$ cat config.mk
export PLATFORM = asap7
export DESIGN_NAME = clink_tx_framer
export DESIGN_NICKNAME = d
export VERILOG_FILES = /design/src/rtl/clink_pkg.sv /design/src/rtl/clink_tx_pack.sv /design/src/rtl/clink_tx_framer.sv
export SDC_FILE = /design/constraint.sdc
export NUM_CORES = 1
export LEC_CHECK = 0
export BUFFER_PORTS_ARGS = -buffer_cell BUFx4_ASAP7_75t_R
export CAP_MARGIN = 10
export CORE_ASPECT_RATIO = 1.1
export CORE_MARGIN = 0.5
export CORE_UTILIZATION = 55
export CORNER = TC
export CTS_CLUSTER_SIZE = 28
export DETAILED_ROUTE_END_ITERATION = 6
export PLACE_DENSITY = 0.77
export SYNTH_ARGS = -nofsm -noshare
export SYNTH_HDL_FRONTEND = slang
export SYNTH_SLANG_ARGS = --single-unit
export TNS_END_PERCENT = 5
$ cat constraint.sdc
# times in ps, capacitances in fF
create_clock -name clk -period 555 [get_ports clk]
set_clock_uncertainty 15 [all_clocks]
set_input_delay 111 -clock clk [delete_from_list [all_inputs] [get_ports clk]]
set_output_delay 111 -clock clk [all_outputs]
set_load 5 [all_outputs]
$ cat src/rtl/clink_pkg.sv
// -----------------------------------------------------------------------------
// clink_pkg
// Shared definitions for the Camera Link style 7:1 link, used by both the
// transmit framer and the receive-side word unpacking.
//   - clink_state_e  : framer FSM states
//   - PX_D*_BIT      : bit position inside the 28-bit serializer word for each
//                      bit of the d0/d1/d2 taps (indexed by tap bit number)
//   - PX_*_BIT       : positions of the DVAL/FVAL/LVAL flags and the spare bit
// -----------------------------------------------------------------------------
package clink_pkg;

  localparam int unsigned PX_W  = 32'd28;
  localparam int unsigned TAP_W = 32'd8;

  typedef enum logic [2:0] {
    ST_IDLE   = 3'd0,
    ST_FSETUP = 3'd1,
    ST_LINE   = 3'd2,
    ST_HBLANK = 3'd3,
    ST_VBLANK = 3'd4
  } clink_state_e;

  // Entry [i] is the serializer word bit carrying tap bit i.
  localparam logic [4:0] PX_D0_BIT [TAP_W] = '{5'd6, 5'd5, 5'd4, 5'd3,
                                               5'd2, 5'd1, 5'd27, 5'd26};
  localparam logic [4:0] PX_D1_BIT [TAP_W] = '{5'd0, 5'd13, 5'd12, 5'd11,
                                               5'd10, 5'd9, 5'd25, 5'd24};
  localparam logic [4:0] PX_D2_BIT [TAP_W] = '{5'd8, 5'd7, 5'd20, 5'd19,
                                               5'd18, 5'd17, 5'd23, 5'd22};

  localparam logic [4:0] PX_DVAL_BIT  = 5'd14;
  localparam logic [4:0] PX_FVAL_BIT  = 5'd15;
  localparam logic [4:0] PX_LVAL_BIT  = 5'd16;
  localparam logic [4:0] PX_SPARE_BIT = 5'd21;

endpackage

$ cat src/rtl/clink_tx_pack.sv
// -----------------------------------------------------------------------------
// clink_tx_pack
// Purely combinational mapping of one beat (three 8-bit taps plus the
// DVAL/FVAL/LVAL flags) onto the 28-bit 7:1 serializer word. Tap bits are
// forced to zero whenever DVAL is low so blanking/stall words carry no data.
// Ports:
//   dval, fval, lval : link qualifiers for this beat
//   d0, d1, d2       : tap data
//   px               : 28-bit serializer word (spare bit always 0)
// -----------------------------------------------------------------------------
module clink_tx_pack
  import clink_pkg::*;
(
  input  logic        dval,
  input  logic        fval,
  input  logic        lval,
  input  logic [7:0]  d0,
  input  logic [7:0]  d1,
  input  logic [7:0]  d2,
  output logic [27:0] px
);

  // Scatter flags and (DVAL-gated) tap bits into their word positions.
  always_comb begin
    px               = '0;
    px[PX_DVAL_BIT]  = dval;
    px[PX_FVAL_BIT]  = fval;
    px[PX_LVAL_BIT]  = lval;
    px[PX_SPARE_BIT] = 1'b0;
    for (int i = 0; i < int'(TAP_W); i++) begin
      px[PX_D0_BIT[i]] = d0[i] & dval;
      px[PX_D1_BIT[i]] = d1[i] & dval;
      px[PX_D2_BIT[i]] = d2[i] & dval;
    end
  end

endmodule

$ cat src/rtl/clink_tx_framer.sv
// -----------------------------------------------------------------------------
// clink_tx_framer
// Generates Camera Link style framing (FVAL/LVAL/DVAL) around a pixel stream
// or an internal counter pattern and emits one registered 28-bit word per
// clock for a downstream 7:1 serializer.
// Ports:
//   clk, rst_n            : pixel clock, async active-low reset
//   tx_ready              : serializer locked; dropping it aborts a frame
//   frame_start           : one-cycle request for a frame (ignored when busy)
//   cfg_continuous        : repeat frames after vertical blanking
//   cfg_test_pattern      : send beat/line/frame counters instead of pix_data
//   cfg_width/height      : beats per line / lines per frame (0 = no frame)
//   cfg_hblank/vblank     : LVAL-low / FVAL-low cycles (0 treated as 1)
//   pix_data, pix_valid   : source beat {d2,d1,d0}
//   pix_ready             : beat accepted when pix_valid && pix_ready
//   px_data               : serializer word, one cycle after the state it encodes
//   busy                  : framer not idle
//   frame_done            : pulse when the last beat of a frame went out
//   frame_abort           : pulse when a frame was cut short by tx_ready loss
// Counters must be at least 8 bits wide (CNT_W >= 8) for the test pattern.
// -----------------------------------------------------------------------------
module clink_tx_framer
  import clink_pkg::*;
#(
  parameter int CNT_W           = 16,
  parameter int TEST_PATTERN_EN = 1
) (
  input  logic             clk,
  input  logic             rst_n,
  input  logic             tx_ready,
  input  logic             frame_start,
  input  logic             cfg_continuous,
  input  logic             cfg_test_pattern,
  input  logic [CNT_W-1:0] cfg_width,
  input  logic [CNT_W-1:0] cfg_height,
  input  logic [CNT_W-1:0] cfg_hblank,
  input  logic [CNT_W-1:0] cfg_vblank,
  input  logic [23:0]      pix_data,
  input  logic             pix_valid,
  output logic             pix_ready,
  output logic [27:0]      px_data,
  output logic             busy,
  output logic             frame_done,
  output logic             frame_abort
);

  localparam logic [CNT_W-1:0] CNT_ONE  = CNT_W'(1);
  localparam logic             TP_BUILT = (TEST_PATTERN_EN != 0);

  clink_state_e     state_r, state_nxt_s;

  // Configuration captured at frame start; live inputs are ignored mid-frame.
  logic [CNT_W-1:0] width_r, height_r, hblank_r, vblank_r;
  logic             cont_r, tp_r;

  logic [CNT_W-1:0] blank_cnt_r, blank_nxt_s;
  logic [CNT_W-1:0] beat_cnt_r, beat_nxt_s;
  logic [CNT_W-1:0] line_cnt_r, line_nxt_s;
  logic [7:0]       frame_cnt_r, frame_nxt_s;

  logic [27:0]      px_data_r;
  logic             frame_done_r, frame_abort_r;

  logic             latch_s, done_s, abort_s;
  logic             fval_s, lval_s, dval_s, beat_acc_s;
  logic [CNT_W-1:0] hb_len_s, vb_len_s;
  logic             hb_last_s, vb_last_s, cfg_ok_s;
  logic [7:0]       d0_s, d1_s, d2_s;
  logic [27:0]      pack_px_s, px_nxt_s;

  // A zero blanking length still costs one cycle.
  assign hb_len_s  = (hblank_r == '0) ? CNT_ONE : hblank_r;
  assign vb_len_s  = (vblank_r == '0) ? CNT_ONE : vblank_r;
  assign hb_last_s = (blank_cnt_r == (hb_len_s - CNT_ONE));
  assign vb_last_s = (blank_cnt_r == (vb_len_s - CNT_ONE));
  assign cfg_ok_s  = (cfg_width != '0) && (cfg_height != '0);

  // Next-state, counter updates and link flags for the current cycle.
  always_comb begin
    state_nxt_s = state_r;
    blank_nxt_s = blank_cnt_r;
    beat_nxt_s  = beat_cnt_r;
    line_nxt_s  = line_cnt_r;
    frame_nxt_s = frame_cnt_r;
    latch_s     = 1'b0;
    done_s      = 1'b0;
    abort_s     = 1'b0;
    fval_s      = 1'b0;
    lval_s      = 1'b0;
    dval_s      = 1'b0;
    beat_acc_s  = 1'b0;

    case (state_r)
      ST_IDLE: begin
        if (frame_start && tx_ready && cfg_ok_s) begin
          state_nxt_s = ST_FSETUP;
          latch_s     = 1'b1;
          blank_nxt_s = '0;
        end else begin
          state_nxt_s = ST_IDLE;
        end
      end

      ST_FSETUP, ST_HBLANK: begin
        fval_s = 1'b1;
        if (hb_last_s) begin
          state_nxt_s = ST_LINE;
          blank_nxt_s = '0;
        end else begin
          blank_nxt_s = blank_cnt_r + CNT_ONE;
        end
      end

      ST_LINE: begin
        fval_s     = 1'b1;
        lval_s     = 1'b1;
        // Pattern mode produces a beat every cycle; otherwise wait for the source.
        beat_acc_s = tp_r | pix_valid;
        dval_s     = beat_acc_s;
        if (beat_acc_s) begin
          if (beat_cnt_r == (width_r - CNT_ONE)) begin
            beat_nxt_s  = '0;
            blank_nxt_s = '0;
            if (line_cnt_r == (height_r - CNT_ONE)) begin
              state_nxt_s = ST_VBLANK;
              line_nxt_s  = '0;
              frame_nxt_s = frame_cnt_r + 8'd1;
              done_s      = 1'b1;
            end else begin
              state_nxt_s = ST_HBLANK;
              line_nxt_s  = line_cnt_r + CNT_ONE;
            end
          end else begin
            beat_nxt_s = beat_cnt_r + CNT_ONE;
          end
        end else begin
          beat_nxt_s = beat_cnt_r;
        end
      end

      ST_VBLANK: begin
        if (vb_last_s) begin
          blank_nxt_s = '0;
          // A restart relatches the live configuration, so it must be usable.
          if (cont_r && tx_ready && cfg_ok_s) begin
            state_nxt_s = ST_FSETUP;
            latch_s     = 1'b1;
          end else begin
            state_nxt_s = ST_IDLE;
          end
        end else begin
          blank_nxt_s = blank_cnt_r + CNT_ONE;
        end
      end

      default: begin
        state_nxt_s = ST_IDLE;
        blank_nxt_s = '0;
        beat_nxt_s  = '0;
        line_nxt_s  = '0;
      end
    endcase

    // Link loss overrides everything: drop the frame and return to idle.
    if ((state_r != ST_IDLE) && !tx_ready) begin
      state_nxt_s = ST_IDLE;
      blank_nxt_s = '0;
      beat_nxt_s  = '0;
      line_nxt_s  = '0;
      frame_nxt_s = frame_cnt_r;
      latch_s     = 1'b0;
      done_s      = 1'b0;
      abort_s     = 1'b1;
    end else begin
      abort_s = 1'b0;
    end
  end

  // Tap source selection: counters in pattern mode, else the incoming beat.
  always_comb begin
    if (tp_r) begin
      d0_s = beat_cnt_r[7:0];
      d1_s = line_cnt_r[7:0];
      d2_s = frame_cnt_r;
    end else begin
      d0_s = pix_data[7:0];
      d1_s = pix_data[15:8];
      d2_s = pix_data[23:16];
    end
  end

  clink_tx_pack u_pack (
    .dval (dval_s),
    .fval (fval_s),
    .lval (lval_s),
    .d0   (d0_s),
    .d1   (d1_s),
    .d2   (d2_s),
    .px   (pack_px_s)
  );

  // An aborting cycle sends an all-zero word instead of a partial beat.
  assign px_nxt_s = abort_s ? 28'h0000000 : pack_px_s;

  // FSM state and frame counters.
  always_ff @(posedge clk or negedge rst_n) begin
    if (!rst_n) begin
      state_r     <= ST_IDLE;
      blank_cnt_r <= '0;
      beat_cnt_r  <= '0;
      line_cnt_r  <= '0;
      frame_cnt_r <= 8'd0;
    end else begin
      state_r     <= state_nxt_s;
      blank_cnt_r <= blank_nxt_s;
      beat_cnt_r  <= beat_nxt_s;
      line_cnt_r  <= line_nxt_s;
      frame_cnt_r <= frame_nxt_s;
    end
  end

  // Configuration capture on every entry into frame setup.
  always_ff @(posedge clk or negedge rst_n) begin
    if (!rst_n) begin
      width_r  <= '0;
      height_r <= '0;
      hblank_r <= '0;
      vblank_r <= '0;
      cont_r   <= 1'b0;
      tp_r     <= 1'b0;
    end else if (latch_s) begin
      width_r  <= cfg_width;
      height_r <= cfg_height;
      hblank_r <= cfg_hblank;
      vblank_r <= cfg_vblank;
      cont_r   <= cfg_continuous;
      tp_r     <= cfg_test_pattern & TP_BUILT;
    end else begin
      width_r  <= width_r;
      height_r <= height_r;
      hblank_r <= hblank_r;
      vblank_r <= vblank_r;
      cont_r   <= cont_r;
      tp_r     <= tp_r;
    end
  end

  // Registered serializer word and status pulses.
  always_ff @(posedge clk or negedge rst_n) begin
    if (!rst_n) begin
      px_data_r     <= 28'h0000000;
      frame_done_r  <= 1'b0;
      frame_abort_r <= 1'b0;
    end else begin
      px_data_r     <= px_nxt_s;
      frame_done_r  <= done_s;
      frame_abort_r <= abort_s;
    end
  end

  assign pix_ready   = (state_r == ST_LINE) && !tp_r;
  assign busy        = (state_r != ST_IDLE);
  assign px_data     = px_data_r;
  assign frame_done  = frame_done_r;
  assign frame_abort = frame_abort_r;

endmodule

==> results of run 1 <==
## cell usage after synthesis (all sizes together)
cell / count
AND2: 26
AND3: 59
AND4: 30
AND5: 15
AO21: 102
AO22: 3
AO221: 6
AO31: 5
AO32: 2
AOI21: 18
AOI211: 5
AOI22: 5
BUF: 62
DFFASRHQN: 154
INV: 93
NAND2: 58
NAND3: 6
NOR2: 101
NOR3: 7
OA21: 25
OA211: 44
OA22: 2
OAI21: 12
OAI22: 5
OR2: 21
OR3: 40
OR4: 21
OR5: 13
TIEHI: 1
TIELO: 1
XNOR2: 47
XOR2: 30
## flip-flops by register name, indices dropped and copies added, names as in the netlist, 8 cells and up
name / count
width_r: 16
px_data: 27
height_r: 16
vblank_r: 16
hblank_r: 16
frame_cnt_r: 8
blank_cnt_r: 16
line_cnt_r: 16
beat_cnt_r: 16
## worst max path at each step
stage	from	end	slack (ps)
floorplan	height_r[2]	frame_cnt_r[7]	59
global placement	height_r[2]	frame_cnt_r[7]	44
detailed placement	height_r[2]	frame_cnt_r[7]	41
CTS	height_r[2]	frame_cnt_r[7]	36
global route	height_r[2]	frame_cnt_r[7]	22
finish	height_r[2]	frame_cnt_r[7]	35
## cells by family (layout without fill, tap and decap cells)
group                     Yosys count  in the layout  synth area share [%]
DFF                               154            154                  40.8
xor gates and xnor gates           77             77                  8.66
and+or+nand+nor                   397            397                  26.2
AOI/OAI and AO/OA                 234            234                  17.8
other                               2            155                0.0612
buffers and inverters             155            275                  6.48
## power breakdown
part | switching [W] | internal (W) | leakage, nW
combinational | 0.000383 | 0.000417 | 89.3
clock | 0.000138 | 0.000169 | 7.55
sequential | 0.000120 | 0.000387 | 24.5
## per-stage QoR
stage / area, sq um / setup WS, ps / hold slack (ps)
after floorplan: 150 / 58.9 / 45.7
after CTS: 169 / 35.6 / 27.9
after global placement: 163 / 44.5 / 51.2
after global routing: 169 / 21.6 / 16.8
after detailed placement: 163 / 40.8 / 50.8
final: 169 / 35.1 / 15.2
## worst register-to-register path: stages, from the launching register on
cell and delay (ps):
DFFASRHQNx1 76, AND5x2 59, AND5x1 55, XNOR2x2 39, OA211x2 31, AO21x1 24, OR5x1 47, OR4x1 65
OR5x1 56, XOR2x2 35
## cell type report
cell class | count | area [sq um] | share of cell area (%)
inverters | 93 | 4.08 | 2.42
clock inverters | 10 | 1.18 | 0.699
clock buffers | 22 | 4.30 | 2.55
repair buffers | 150 | 15.4 | 9.09
flip-flops and latches | 154 | 58.4 | 34.6
multi-input cells | 708 | 75.3 | 44.5
well taps | 124 | 3.62 | 2.14
tie cells | 155 | 6.78 | 4.01
## per-layer routing
layer | wire (um) | global-route usage, %
M7 | 2 | 0
M5 | 53 | 2.16
M2 | 960 | 25.6
M4 | 214 | 2.45
M6 | 0 | 0
M3 | 1400 | 23.9
==> run summary, run 1 <==
vias in the first global route = 9,148
largest net degree at the start of global routing = 70
Worst-path clk slew = 17 ps
Setup-failing EPs final = 0
Post-CTS Setup Bufs = 0
CP bufs+invs = 0
die height = 17.9 um
total power = 0.00161 W
top cell type's share of synthesized area = 40.8%
WL per Instance = 1.86 um
TNS Setup = 0 ps
worst-margin pin slew = 260 ps
ratio of cells with drive above 1 in the final layout = 30.0%
Rel. slew slack = 18.9%
Vias = 9,942
Clock Sinks = 154
drt first pass iters = 6
TritonCTS clock tree = done
# IOs = 127
CP dominant cell by count = OR5x1
top cell type by total area after synthesis = DFFASRHQNx1
Leak = 121 nW
Register-to-Register Setup Slack = 35 ps
Area growth, synth to finish = 18.1%
Critical Path Start Type = register
post-synthesis sequential area ratio = 40.8%
Max VDD drop = 0.00393 V
Cells after DPL = 1,384
Critical Path RT = 606 ps
R2R depth = 9
slowest CP cell = DFFASRHQNx1
Synth Area per Inst = 0.140 sq um
final period utilization = 93.7%
YS warnings = 1
Max Fanout on Critical Path = 8
Hold Fails Final Rpt = 0
Critical Path AT = 571 ps
CTS buffer count = 17
Initial Util = 55.9%
DRT Wirelength = 2.63 mm
All-Layer GR Usage = 11.1%
WS Path Type = register to register
Area contributors post-synth = DFFASRHQNx1 (41%), AO21x1 (6.2%), NOR2x1 (6.2%)
nets = 1,374
most frequent cells in the layout = DFFASRHQNx1 (154), TIEHIx1 (154), BUFx4 (126)
synth unique cells = 38
worst reg2reg endpoint = frame_cnt_r[7]
final core utilization = 66.0%
worst stage delay on the critical path = 76 ps
gr ovfl total = 0
Detailed Place HPWL = 2.01 mm
min Tclk post-route = 520 ps
outcome = complete, no violations
Final Max Tran Viols = 0
cts repair resizes = 0
Synth Instances = 1,019
CP Cell Sequence = AND5x2 -> AND5x1 -> XNOR2x2 -> OA211x2 -> AO21x1 -> OR5x1 -> OR4x1 -> OR5x1 -> XOR2x2
CTS root buf = BUFx4
Post-Syn Area = 143 sq um
first-pass GRT wire length = 4.31 mm
vias per inst = 7.02
max_cap viols = 0
DRC = 0
PwrDens = 9550 mW/mm^2
Core ar. = 256 sq um
final cell count without fillers = 1,416
RSZ-0062 raised after global routing = false
clk buf depth = 2
routability cong. = 0.563
diodes inserted = 0
RR Startpoint = height_r[2]
CP Capture Type = register
Die W = 16.4 um
filler cell count = 1,328
Die Area = 293 sq um
HP Class = input pin to asynchronous set/reset pin
Yosys reg bits = 154
H-tree levels = 4
WP depth = 9
maximum clock rate = 1920 MHz
Hold Buf Count CTS = 0
DRT iter0 DRCs = 326
# rows = 62
insertion delay to the later sink of the worst-skew pair = 86 ps
crit-path leading delay family = simple AND/OR/NAND/NOR gates
ANT nets after route = 0
port bufs = 125
Power figures use the tool's default switching activity.
==> inputs of run 2 (changes only) <==
ABC_AREA = 1   (was not set)
CTS_BUF_LIST = BUFx4_ASAP7_75t_R BUFx8_ASAP7_75t_R   (was not set)
PLACE_DENSITY = 0.76   (was 0.77)
==> run summary, run 2 <==
HP Class = input pin to asynchronous set/reset pin
DRC = 0 (unchanged)
WL per Instance = 1.67 um (-10%)
CTS root buf = BUFx4
H-tree levels = 4 (unchanged)
nets = 1,728 (+26%)
Die Area = 363 sq um (+24%)
ANT nets after route = 0 (unchanged)
min Tclk post-route = 537 ps (+17.5 ps)
WL M2 = 1.14 mm (+19%)
Rel. slew slack = 24.5% (+5.6 points)
max reg flops = 27 (unchanged)
clk buf depth = 2 (unchanged)
slowest CP cell = DFFASRHQNx1
Die W = 18.2 um (+11%)
CP Capture Type = register
YS warnings = 1 (unchanged)
CP Cell Sequence = NAND2x1 -> NOR2x1 -> NAND2x1 -> OAI21x1 -> NOR2x1 -> AND2x2 -> XOR2x2 -> AOI21x1 -> NAND2x1 -> OR3x1 -> BUFx10 -> AND3x1 -> NOR2x1
Core ar. = 325 sq um (+27%)
Max Fanout on Critical Path = 92 (+84)
Clock Sinks = 154 (unchanged)
Synth Instances = 1,389 (+36%)
WL M4 = 173 um (-19%)
Max VDD drop = 0.00209 V (-47%)
# IOs = 127 (unchanged)
first-pass GRT wire length = 5.02 mm (+17%)
routability cong. = 0.555 (-1.3%)
TritonCTS clock tree = done
ratio of cells with drive above 1 in the final layout = 21.7% (-8.3 points)
cts repair resizes = 0 (unchanged)
R2R depth = 13 (+4)
Design Area, Final = 203 sq um (+20%)
DRT Wirelength = 2.97 mm (+13%)
max_cap viols = 0 (unchanged)
Critical Path AT = 583 ps (+12 ps)
port bufs = 125 (unchanged)
DP Area = 199 sq um (+22%)
Main synth FF type = DFFASRHQNx1
post-synthesis sequential area ratio = 32.5% (-8.3 points)
final period utilization = 96.8% (+3.2 points)
Worst-path clk slew = 20 ps (+3 ps)
M3 wire len = 1.61 mm (+15%)
Vias = 11,498 (+16%)
most common cell after layout, fill and taps aside = NOR2x1
most frequent cells in the layout = NOR2x1 (200), INVx1 (183), NAND2x1 (164)
ys async rst share = 100% (unchanged)
Area growth, synth to finish = 13.2%
gr ovfl total = 0 (unchanged)
TNS Setup = 0 ps (unchanged)
worst stage delay on the critical path = 84 ps (+8 ps)
Hold Buf Count CTS = 0 (unchanged)
largest net degree at the start of global routing = 93 (+33%)
insertion delay to the later sink of the worst-skew pair = 81 ps (-5 ps)
Critical Path Start Type = register
Initial Util = 55.3% (-0.62 points)
Detailed Place HPWL = 2.37 mm (+18%)
# rows = 70 (+13%)
All-Layer GR Usage = 10.5% (-0.60 points)
maximum clock rate = 1860 MHz (-3.3%)
worst-margin pin slew = 242 ps (-18.0 ps)
DRT iter0 DRCs = 163 (-50%)
WS Path Type = register to register
CTS buffer count = 17 (unchanged)
Post-Syn Area = 179 sq um (+25%)
diodes inserted = 0 (unchanged)
Area contributors post-synth = DFFASRHQNx1 (33%), NOR2x1 (9.8%), XOR2x2 (8.2%)
synth unique cells = 36 (-5.3%)
Synth Area per Inst = 0.129 sq um (-8.0%)
top cell type's share of synthesized area = 32.5% (-8.3 points)
drt first pass iters = 3 (-3)
Leak = 148 nW (+22%)
Post-CTS Setup Bufs = 0 (unchanged)
cell with the most instances after synthesis = NOR2x1
Hold Fails Final Rpt = 0 (unchanged)
RSZ-0062 raised after global routing = false
Yosys reg bits = 154 (unchanged)
outcome = complete, no violations
vias per inst = 6.45 (-8.2%)
top cell type by total area after synthesis = DFFASRHQNx1
Post-synth top cells = NOR2x1 (200), INVx1 (183), NAND2x1 (164)
PwrDens = 7780 mW/mm^2 (-19%)
Final Max Tran Viols = 0 (unchanged)
Setup-failing EPs final = 0 (unchanged)
vias in the first global route = 10,997 (+20%)
die height = 19.9 um (+11%)
Critical Path RT = 600 ps (-5 ps)
==> run 2: layout make-up <==
class	count	area [sq um]
Clock buffer	19	3.11
Inverter	184	8.06
Tap cell	140	4.08
Fill cell	1779	121
Tie cell	155	6.78
Clock inverter	11	0.919
Multi-Input combinational cell	982	107
Timing Repair Buffer	139	14.4
Sequential cell	154	58.4
==> run 2: worst max-delay path: cells and delay by family, from the launching register on <==
kind	cells	cell delay (ps)
AND/OR/NAND/NOR	9	240
flip-flops	1	84
AO/OA/AOI/OAI	2	45
buffers and inverters	1	38
XOR/XNOR	1	30
==> run 2: stage by stage <==
stage / hold slack (ps) / total power (W) / util, % / worst slack, ps / instances
2_1_floorplan: 45.5 / 0.00126 / - / 80.7 / 1542
3_3_place_gp: 47.9 / 0.00133 / 61.3 / 59.5 / 1754
3_5_place_dp: 48.9 / 0.00135 / 61.3 / 54.1 / 1754
4_1_cts: 21.4 / 0.00159 / 62.6 / 54.1 / 1784
5_1_grt: 18.6 / 0.00164 / 62.6 / 9.80 / 1784
6_report: 21.7 / 0.00158 / 62.6 / 17.6 / 1784
==> run 2: cell families after synthesis <==
kind of cell	Yosys count	synth area share, %
DFF	154	32.5
AOI/OAI and AO/OA	242	15.1
xor gates and xnor gates	111	9.93
buffers and inverters	251	7.58
other	2	0.0488
and+or+nand+nor	629	34.8
==> run 2: path summary, 6_finish.rpt <==
path | from | to | slack (ps)
max in group asynchronous | rst_n | frame_cnt_r[7] | 365
worst max-delay path | vblank_r[12] | hblank_r[6] | 18
worst max register to register | vblank_r[12] | hblank_r[6] | 18
worst min register to register | frame_cnt_r[5] | frame_cnt_r[5] | 48
min in group clk | cfg_hblank[3] | hblank_r[3] | 39
worst min-delay path | rst_n | vblank_r[7] | 22
==> run 2: where the power goes <==
part,internal (W),switching [W]
registers,0.000389,0.000118
clock network,0.000116,0.000127
logic,0.000354,0.000476
total,0.000858,0.000721
==> run 2: metal layers <==
layer / part of all wire [%] / vias up / GRT usage (%)
M2: 38 / 6336 / 24.0
M1: - / 4713 / -
M4: 5.8 / 71 / 1.84
M6: 0 / 0 / 0
M5: 1.7 / 0 / 1.70
M7: 0 / - / 0
M3: 54 / 378 / 23.4
